$ cat src/rtl/ctrl_pkg.sv
// +----------------------------------------------------------------------+
// | ctrl_pkg                                                             |
// | Shared types and encodings for the multi-cycle RV32I control path.   |
// | Rev 1.0                                                              |
// +----------------------------------------------------------------------+
`default_nettype none

package ctrl_pkg;

  typedef enum logic [2:0] {
    st_fetch     = 3'd0,
    st_decode    = 3'd1,
    st_execute   = 3'd2,
    st_mem       = 3'd3,
    st_writeback = 3'd4,
    st_trap      = 3'd5
  } state_t;

  typedef enum logic [3:0] {
    cls_r       = 4'd0,
    cls_i       = 4'd1,
    cls_load    = 4'd2,
    cls_store   = 4'd3,
    cls_branch  = 4'd4,
    cls_jal     = 4'd5,
    cls_jalr    = 4'd6,
    cls_lui     = 4'd7,
    cls_auipc   = 4'd8,
    cls_illegal = 4'd9
  } iclass_t;

  localparam logic [6:0] c_op_r      = 7'b0110011;
  localparam logic [6:0] c_op_i      = 7'b0010011;
  localparam logic [6:0] c_op_load   = 7'b0000011;
  localparam logic [6:0] c_op_store  = 7'b0100011;
  localparam logic [6:0] c_op_branch = 7'b1100011;
  localparam logic [6:0] c_op_jal    = 7'b1101111;
  localparam logic [6:0] c_op_jalr   = 7'b1100111;
  localparam logic [6:0] c_op_lui    = 7'b0110111;
  localparam logic [6:0] c_op_auipc  = 7'b0010111;

  localparam logic [1:0] c_wb_alu = 2'b00;
  localparam logic [1:0] c_wb_mem = 2'b01;
  localparam logic [1:0] c_wb_pc4 = 2'b10;

  localparam logic [1:0] c_pc_plus4 = 2'b00;
  localparam logic [1:0] c_pc_imm   = 2'b01;
  localparam logic [1:0] c_pc_alu   = 2'b10;

endpackage

`default_nettype wire

$ cat src/rtl/opcode_class.sv
// +----------------------------------------------------------------------+
// | opcode_class                                                         |
// | Combinational map from the 7-bit major opcode to instruction class.  |
// | Rev 1.0                                                              |
// +----------------------------------------------------------------------+
`default_nettype none

module opcode_class
  import ctrl_pkg::*;
(
  input  logic [6:0] opcode,
  output iclass_t    cls
);

  always_comb begin
    cls = cls_illegal;
    case (opcode)
      c_op_r:      cls = cls_r;
      c_op_i:      cls = cls_i;
      c_op_load:   cls = cls_load;
      c_op_store:  cls = cls_store;
      c_op_branch: cls = cls_branch;
      c_op_jal:    cls = cls_jal;
      c_op_jalr:   cls = cls_jalr;
      c_op_lui:    cls = cls_lui;
      c_op_auipc:  cls = cls_auipc;
      default:     cls = cls_illegal;
    endcase
  end

endmodule

`default_nettype wire

$ cat src/rtl/multicycle_ctrl.sv
// +----------------------------------------------------------------------+
// | multicycle_ctrl                                                      |
// | Fetch/decode/execute/mem/writeback sequencer for the RV32I core.     |
// | Build option: ILLEGAL_TRAP_EN sends illegal opcodes to a sticky TRAP |
// | state; otherwise they retire as NOPs.                                |
// | Rev 1.0                                                              |
// +----------------------------------------------------------------------+
`default_nettype none

module multicycle_ctrl
  import ctrl_pkg::*;
#(
  parameter logic [31:0] RESET_IR = 32'h0000_0013
) (
  input  logic        clk,
  input  logic        reset,
  output logic        imem_req,
  input  logic        imem_ready,
  input  logic [31:0] instr_in,
  output logic [31:0] ir,
  input  logic        stall,
  input  logic        branch_taken,
  output logic        dmem_req,
  output logic        dmem_we,
  input  logic        dmem_done,
  output logic        alu_src_pc,
  output logic        rf_we,
  output logic [1:0]  wb_sel,
  output logic        pc_we,
  output logic [1:0]  pc_sel,
  output logic [31:0] retire_cnt,
  output logic        trap,
  output logic [2:0]  state_o
);

  state_t      r_state;
  state_t      w_next;
  logic [31:0] r_ir;
  logic [31:0] r_retire_cnt;
  iclass_t     w_cls;
  logic        w_fetch_accept;

  opcode_class u_opcode_class (
    .opcode (r_ir[6:0]),
    .cls    (w_cls)
  );

  assign w_fetch_accept = (r_state == st_fetch) && imem_ready && !stall;

  always_ff @(posedge clk) begin
    if (reset) begin
      r_state      <= st_fetch;
      r_ir         <= RESET_IR;
      r_retire_cnt <= 32'd0;
    end else begin
      r_state <= w_next;
      if (w_fetch_accept) begin
        r_ir <= instr_in;
      end
      // pc_we is already gated by stall and reset, so it marks exactly one retire
      if (pc_we) begin
        r_retire_cnt <= r_retire_cnt + 32'd1;
      end
    end
  end

  always_comb begin
    w_next     = r_state;
    imem_req   = 1'b0;
    dmem_req   = 1'b0;
    dmem_we    = 1'b0;
    alu_src_pc = 1'b0;
    rf_we      = 1'b0;
    wb_sel     = c_wb_alu;
    pc_we      = 1'b0;
    pc_sel     = c_pc_plus4;
    if (!reset) begin
      case (r_state)
        st_fetch: begin
          imem_req = 1'b1;
          if (imem_ready) w_next = st_fetch == r_state ? st_decode : r_state;
        end
        st_decode: begin
`ifdef ILLEGAL_TRAP_EN
          w_next = (w_cls == cls_illegal) ? st_trap : st_execute;
`else
          w_next = st_execute;
`endif
        end
        st_execute: begin
          alu_src_pc = (w_cls == cls_auipc) || (w_cls == cls_jal) || (w_cls == cls_branch);
          case (w_cls)
            cls_load, cls_store: w_next = st_mem;
            cls_branch: begin
              pc_we  = 1'b1;
              pc_sel = branch_taken ? c_pc_imm : c_pc_plus4;
              w_next = st_fetch;
            end
            default: w_next = st_writeback;
          endcase
        end
        st_mem: begin
          dmem_req = 1'b1;
          dmem_we  = (w_cls == cls_store);
          if (dmem_done) begin
            if (w_cls == cls_store) begin
              pc_we  = 1'b1;
              pc_sel = c_pc_plus4;
              w_next = st_fetch;
            end else begin
              w_next = st_writeback;
            end
          end
        end
        st_writeback: begin
          // An illegal opcode only gets here as a NOP, so it must not write x[rd]
          rf_we = (r_ir[11:7] != 5'd0) && (w_cls != cls_illegal);
          case (w_cls)
            cls_load:          wb_sel = c_wb_mem;
            cls_jal, cls_jalr: wb_sel = c_wb_pc4;
            default:           wb_sel = c_wb_alu;
          endcase
          pc_we = 1'b1;
          case (w_cls)
            cls_jal:  pc_sel = c_pc_imm;
            cls_jalr: pc_sel = c_pc_alu;
            default:  pc_sel = c_pc_plus4;
          endcase
          w_next = st_fetch;
        end
        st_trap: begin
`ifdef ILLEGAL_TRAP_EN
          w_next = st_trap;
`else
          w_next = st_fetch;
`endif
        end
        default: w_next = st_fetch;
      endcase
      if (stall) begin
        w_next = r_state;
        rf_we  = 1'b0;
        pc_we  = 1'b0;
      end
    end
  end

`ifdef ILLEGAL_TRAP_EN
  assign trap = !reset && (r_state == st_trap);
`else
  assign trap = 1'b0;
`endif

  assign ir         = r_ir;
  assign retire_cnt = r_retire_cnt;
  assign state_o    = r_state;

endmodule

`default_nettype wire

$ cat config.mk
export PLATFORM = ihp-sg13g2
export DESIGN_NAME = multicycle_ctrl
export DESIGN_NICKNAME = d
export VERILOG_FILES = /design/src/rtl/ctrl_pkg.sv /design/src/rtl/opcode_class.sv /design/src/rtl/multicycle_ctrl.sv
export SDC_FILE = /design/constraint.sdc
export NUM_CORES = 1
export LEC_CHECK = 0
export BUFFER_PORTS_ARGS = -buffer_cell sg13g2_buf_1
export CAP_MARGIN = 0
export CORE_ASPECT_RATIO = 0.8
export CORE_MARGIN = 24
export CORE_UTILIZATION = 54
export DETAILED_ROUTE_END_ITERATION = 8
export GPL_TIMING_DRIVEN = 0
export PLACE_DENSITY = 0.79
export SKIP_CTS_REPAIR_TIMING = 1
export SYNTH_ARGS = -nofsm -noshare
export SYNTH_HDL_FRONTEND = slang
export SYNTH_HIERARCHICAL = 1
export SYNTH_SLANG_ARGS = --single-unit
export TNS_END_PERCENT = 100
$ cat constraint.sdc
create_clock -name clk -period 2.1 [get_ports clk]
set_input_delay 0.21 -clock clk [delete_from_list [all_inputs] [get_ports clk]]
set_output_delay 0.21 -clock clk [all_outputs]
set_load 0.05 [all_outputs]
==> flow_summary.yaml, run 1 <==
worst_setup_path:
  rr_worst_depth: 13
  r2r-end: "retire_cnt[4]$_SDFFE_PP0P_"
  critPathCaptureType: "primary output"
  setup.worst_path.class: "flop to primary output"
  r2r_slack_ns: 0.10
  worstPathMaxFanout: 8
  required_ns: 1.89
  timing.rr.start: "ir[4]$_SDFFE_PP1P_"
  cp.arrival_ns: 1.84
  cp-start-kind: "flop"
cells_and_area:
  diodes: 0
  final_area_um2: 9170
  final_common_cell: "buf_1"
  layout-drive-gt1-share: 0.0810
  postLayoutCoreUtil: 0.737
  final_nets: 718
  synthToLayoutAreaGrowth_pct: 32.0
  final_cell_mix: "169 x buf_1, 68 x nand2_1, 67 x tiehi"
  fill_cells: 585
logic_synthesis:
  synth.cell_area_um2: 6950
  synth_top_area_cell: "dfrbpq_1"
  ys_seq_area_frac: 0.472
  ys_ff_latch: 67
  ys_warn_count: 4
  avgSynthCellArea_um2: 15.8
  syn_inst: 439
  synth.distinct_cells: 33
  synth_area_leaders: "dfrbpq_1 47%, mux2_1 7.8%, nand2_1 7.2%"
  synth_top_area_share: 0.472
  synthFlopType: "dfrbpq_1"
min_path:
  whs_endpoint: "ir[19]$_SDFFE_PP0P_"
  worstHoldPathCells: 3
  hold_start: "instr_in[19]"
  hold_path_class: "input port to flop"
global_route:
  grt-busiest-layer: "Metal2"
  grt_pass1_wl_mm: 26.2
  globalRoutemetal3Util: 0.133
  grtUsagemetal2: 0.235
  overflow: 0
  grt_use_metal4: 0.00210
  grt_pass1_vias: 3805
  antenna_found_initial: 0
  grt_max_degree: 17
  grtUsageTotal: 0.0890
clocking:
  cts_made_buffers: 17
  cts_tree: "built"
  clk-insertion-delay-late_ns: 0.33
  cts_max_path_buffers: 2
  htree_levels: 4
  cts_root_buffer: "buf_4"
  path_clk_slew_ns: 0.03
  clock_sinks: 67
place:
  gp_congestion: 0.535
  hpwlAfterDp_mm: 13.4
  placed_area_um2: 8450
  port_buffers: 113
drt:
  wl_per_cell_um: 24.8
  drcViolationCount: 0
  drt-metal2-wl_mm: 8.78
  metal3_length_mm: 7.23
  vias: 3834
  drtIter0Drc: 233
  wl_mm: 17.1
  wl_metal4_mm: 1.08
  ant_nets: 0
  dr.pass1.iters: 4
  vias_per_cell: 5.55
sta:
  slew-limit-headroom: 0.889
  period_minus_slack_ns: 2.05
  fin_tns_setup_ns: 0
  finalClockSkew_ns: 0.00397
  min_period_over_period: 0.975
  fmax_ghz: 0.488
  rsz0062_at_grt: "true"
  worst_slew_pin_slew_ns: 0.279
  drv_fanout: 1
  finalHoldViolations: 0
  holdWs_ns: 0.0395
  slew_violations: 0
  setup_viol: 0
floorplan:
  num_tap_cells: 0
  die_y_um: 149
  ios: 116
  rows: 26
  die_area_um2: 26100
  start_util: 0.558
  core_area_um2: 12500
  die_w_um: 175
power:
  p_per_area_nw_per_um2: 334
  leakagePower_nw: 252
  ir_drop_uv: 6670
  total_power_mw: 3.06
status:
  violations: "fanout limit"
  status: "finished with violations"
job:
  maxCapViolations: 0
## logic make-up after synthesis
family,Yosys count,share of synthesized area
xor gates and xnor gates,3,0.00627
buffers and inverters,48,0.0528
muxes,30,0.0784
AOI/OAI and AO/OA,58,0.0799
and+or+nand+nor,231,0.308
other,2,0.00209
DFF,67,0.472
## report_power, final
group | switching, mW | internal (mW)
clock | 0.386 | 0.592
sequential | 0.0151 | 1.76
combinational | 0.203 | 0.103
## state kept, by name, indices dropped and copies added, names as in the netlist
name / count
ir: 32
retire_cnt: 32
state_o: 3
## how the worst max path moves through the flow
stage / from / to / slack, ns / cells after the start
6_report: ir[4]$_SDFFE_PP1P_ / pc_we / 0.05 / 12
3_5_place_dp: ir[4]$_SDFFE_PP1P_ / retire_cnt[4]$_SDFFE_PP0P_ / -0.24 / 14
2_1_floorplan: ir[4]$_SDFFE_PP1P_ / pc_we / 0.20 / 8
3_3_place_gp: ir[4]$_SDFFE_PP1P_ / pc_we / 0.12 / 9
5_1_grt: ir[4]$_SDFFE_PP1P_ / pc_we / -0.11 / 12
4_1_cts: ir[4]$_SDFFE_PP1P_ / pc_we / -0.61 / 14
## metrics by stage
| step | cells | setup slack, ns |
|---|---|---|
| after floorplan | 505 | 0.205 |
| after global placement | 618 | 0.121 |
| after detailed placement | 646 | -0.235 |
| after CTS | 676 | -0.609 |
| after global routing | 691 | -0.110 |
| final | 691 | 0.0523 |
## layer usage
| metal | vias up | share of wire |
|---|---|---|
| Metal5 | - | 0.0013 |
| Metal4 | 2 | 0.063 |
| Metal3 | 147 | 0.42 |
| Metal2 | 1711 | 0.51 |
| Metal1 | 1974 | - |
## layout make-up
class	instances	area, um2	area share
Multi-Input combinational cell	322	3300	0.360
Sequential cell	67	3290	0.359
Timing Repair Buffer	157	1240	0.136
Tie cell	68	494	0.0538
Clock buffer	17	392	0.0427
Buffer	27	274	0.0299
Inverter	20	109	0.0119
Clock inverter	13	70.8	0.00771
## synth_stat cells (all sizes together), types with 7 or more instances
| library cell | n |
|---|---|
| nand3b | 7 |
| nand3 | 10 |
| nand2 | 69 |
| nor2 | 42 |
| nor4 | 14 |
| inv | 20 |
| nor3 | 23 |
| nand4 | 11 |
| o21ai | 9 |
| a21oi | 39 |
| or2 | 10 |
| dfrbpq | 67 |
| nor2b | 27 |
| buf | 28 |
| mux2 | 30 |
## worst max-delay path, stage by stage (launching register included)
cell      delay [ns]
dfrbpq_2        0.19
buf_8           0.08
xor2_1          0.09
a22oi_1         0.09
nor2_1          0.24
nand2_2         0.11
nor4_2          0.20
nor3_2          0.08
buf_8           0.10
buf_16          0.07
buf_16          0.07
nor2_2          0.06
buf_8           0.11
Note: power is estimated with default switching activity, not from simulation.
==> run 2: changes to the inputs <==
--- a/config.mk
+++ b/config.mk
@@ -5,11 +5,12 @@
 export SDC_FILE = /design/constraint.sdc
 export NUM_CORES = 1
 export LEC_CHECK = 0
+export ABC_AREA = 1
 export BUFFER_PORTS_ARGS = -buffer_cell sg13g2_buf_1
 export CAP_MARGIN = 0
 export CORE_ASPECT_RATIO = 0.8
 export CORE_MARGIN = 24
-export CORE_UTILIZATION = 54
+export CORE_UTILIZATION = 52
 export DETAILED_ROUTE_END_ITERATION = 8
 export GPL_TIMING_DRIVEN = 0
 export PLACE_DENSITY = 0.79
==> flow_summary.yaml, run 2 <==
sta:
  slew-limit-headroom: 0.882
  rsz0062_at_grt: "true"
  fmax_ghz: 0.386
  period_minus_slack_ns: 2.59
  finalClockSkew_ns: 0.00525
  finalHoldViolations: 0
  drv_fanout: 1
  worst_slew_pin_slew_ns: 0.296
  slew_violations: 0
  setup_viol: 13
  holdWs_ns: 0.0760
  layout_setup_ws_ns: -0.493
  min_period_over_period: 1.23
cells_and_area:
  layout-drive-gt1-share: 0.118
  final_cell_mix: "182 x buf_1, 77 x inv_1, 67 x tiehi"
  synthToLayoutAreaGrowth_pct: 38.4
  final_cells: 686
  final_common_cell: "buf_1"
  diodes: 0
  final_nets: 711
  final_area_um2: 8480
power:
  ir_drop_uv: 9410
  leakagePower_nw: 228
  total_power_mw: 3.19
  p_per_area_nw_per_um2: 376
floorplan:
  die_w_um: 169
  num_tap_cells: 0
  core_area_um2: 11400
  start_util: 0.536
  ios: 116
  die_area_um2: 24600
  die_y_um: 145
  rows: 25
global_route:
  grt_pass1_vias: 3365
  grtUsageTotal: 0.0785
  grt_pass1_wl_mm: 21.9
  grt_max_degree: 17
  overflow: 0
  antenna_found_initial: 0
logic_synthesis:
  syn_inst: 415
  synth.distinct_cells: 26
  synth_top_area_cell: "dfrbpq_1"
  ys_seq_area_frac: 0.536
  synth_top_area_share: 0.536
  ys_top_cells_by_count: "69 x inv_1, 67 x dfrbpq_1, 46 x a21oi_1, 46 x nor2_1, 41 x o21ai_1"
  synth.most_common_cell: "inv_1"
  ys_ff_latch: 67
  avgSynthCellArea_um2: 14.8
  synth_area_leaders: "dfrbpq_1 54%, a21oi_1 6.8%, inv_1 6.1%"
  synth.cell_area_um2: 6130
  synthFlopType: "dfrbpq_1"
  ys_warn_count: 4
min_path:
  hold_path_class: "input port to flop"
clocking:
  htree_levels: 4
  cts_made_buffers: 17
  cts_max_path_buffers: 2
  cts_root_buffer: "buf_4"
  path_clk_slew_ns: 0.03
  clk-insertion-delay-late_ns: 0.33
  clock_sinks: 67
  cts_tree: "built"
status:
  violations: "fanout limit, setup timing"
  status: "finished with violations"
place:
  port_buffers: 113
  placed_area_um2: 7540
  gp_congestion: 0.527
  hpwlAfterDp_mm: 11.5
  dp.cells: 607
worst_setup_path:
  required_ns: 2.31
  cp.arrival_ns: 2.80
  cp_common_cell: "nand3_1"
  path_cells: "nand3_1, buf_4, nor3_2, nand2_1, nor2b_1, nand2_2, buf_1, inv_1, nor2_2, nand2_2, nand2_2, nand3_1, buf_4, nor3_2, nand3_1, nor3_2, nand3_1, nor3_2, buf_1, nand3_1, nand2_1, nor2_1"
  cp-start-kind: "flop"
  setup.worst_path.class: "flop to flop"
  slowest_delay_ns: 0.21
  crit_path_top_delay_cell: "dfrbpq_2"
  worstPathMaxFanout: 6
  critPathCaptureType: "flop"
drt:
  vias: 3465
  ant_nets: 0
  drcViolationCount: 0
  wl_per_cell_um: 21.9
  vias_per_cell: 5.05
  drtIter0Drc: 218
  dr.pass1.iters: 4
  wl_mm: 15.0
job:
  maxCapViolations: 0
## run 2: cell types whose count changed after synthesis, moves of 7 or more
cell     before  now
o21ai_1       9   41
a21oi_1      39   46
nor2b_1      25    8
mux2_1       30    0
nand2_1      69   33
or2_1        10    0
inv_1        20   69
nor3_1       16   29
nand2_2       0    7
nor4_2        7    0
## run 2: final cells by class
type                    instances  area (um2)
tie cells                      68         494
inverters                      72         414
flip-flops and latches         67        3290
multi-input cells             259        2390
plain buffers                  15         132
repair buffers                173        1280
clock inverters                13        70.8
fillers                       535        2950
clock buffers                  19         406
## run 2: stage by stage
stage	setup TNS, ns	util	worst slack (ns)
detailed placement	-3.35	0.660	-0.489
finish	-3.49	0.742	-0.493
global placement	-2.21	0.651	-0.391
floorplan	-0.472	-	-0.151
global route	-6.62	0.742	-0.704
CTS	-3.92	0.701	-0.539
## run 2: cells by family (layout without fill, tap and decap cells)
kind of cell	Yosys count	after routing	synth area share
DFF	67	67	0.536
other	2	68	0.00237
AOI/OAI and AO/OA	87	87	0.129
and+or+nand+nor	172	172	0.246
buffers and inverters	87	292	0.0871
## run 2: layer usage
layer   vias up  routed length (um)  track usage
Metal4        2                 406      0.00108
Metal1     1854                   -            -
Metal2     1539                8510        0.201
Metal3       70                6080        0.120
Metal5        -                  24            0
## run 2: report_power, final
part / internal (mW) / switching, mW
Sequential: 1.80 / 0.0271
Clock: 0.602 / 0.378
Combinational: 0.109 / 0.273
## run 2: worst paths after layout
path	from	end	slack (ns)	cells past startpoint
worst max-delay path	ir[1]$_SDFFE_PP1P_	retire_cnt[24]$_SDFFE_PP0P_	-0.49	22
worst min-delay path	instr_in[8]	ir[8]$_SDFFE_PP0P_	0.08	3
worst max register to register	ir[1]$_SDFFE_PP1P_	retire_cnt[24]$_SDFFE_PP0P_	-0.49	22
worst min register to register	ir[20]$_SDFFE_PP0P_	ir[20]$_SDFFE_PP0P_	0.28	2
## run 2: critical path: cells and delay by family, from the launching register on
family / cells / cell delay [ns]
buffers and inverters: 5 / 0.46
flip-flops: 1 / 0.21
AND/OR/NAND/NOR: 17 / 1.79
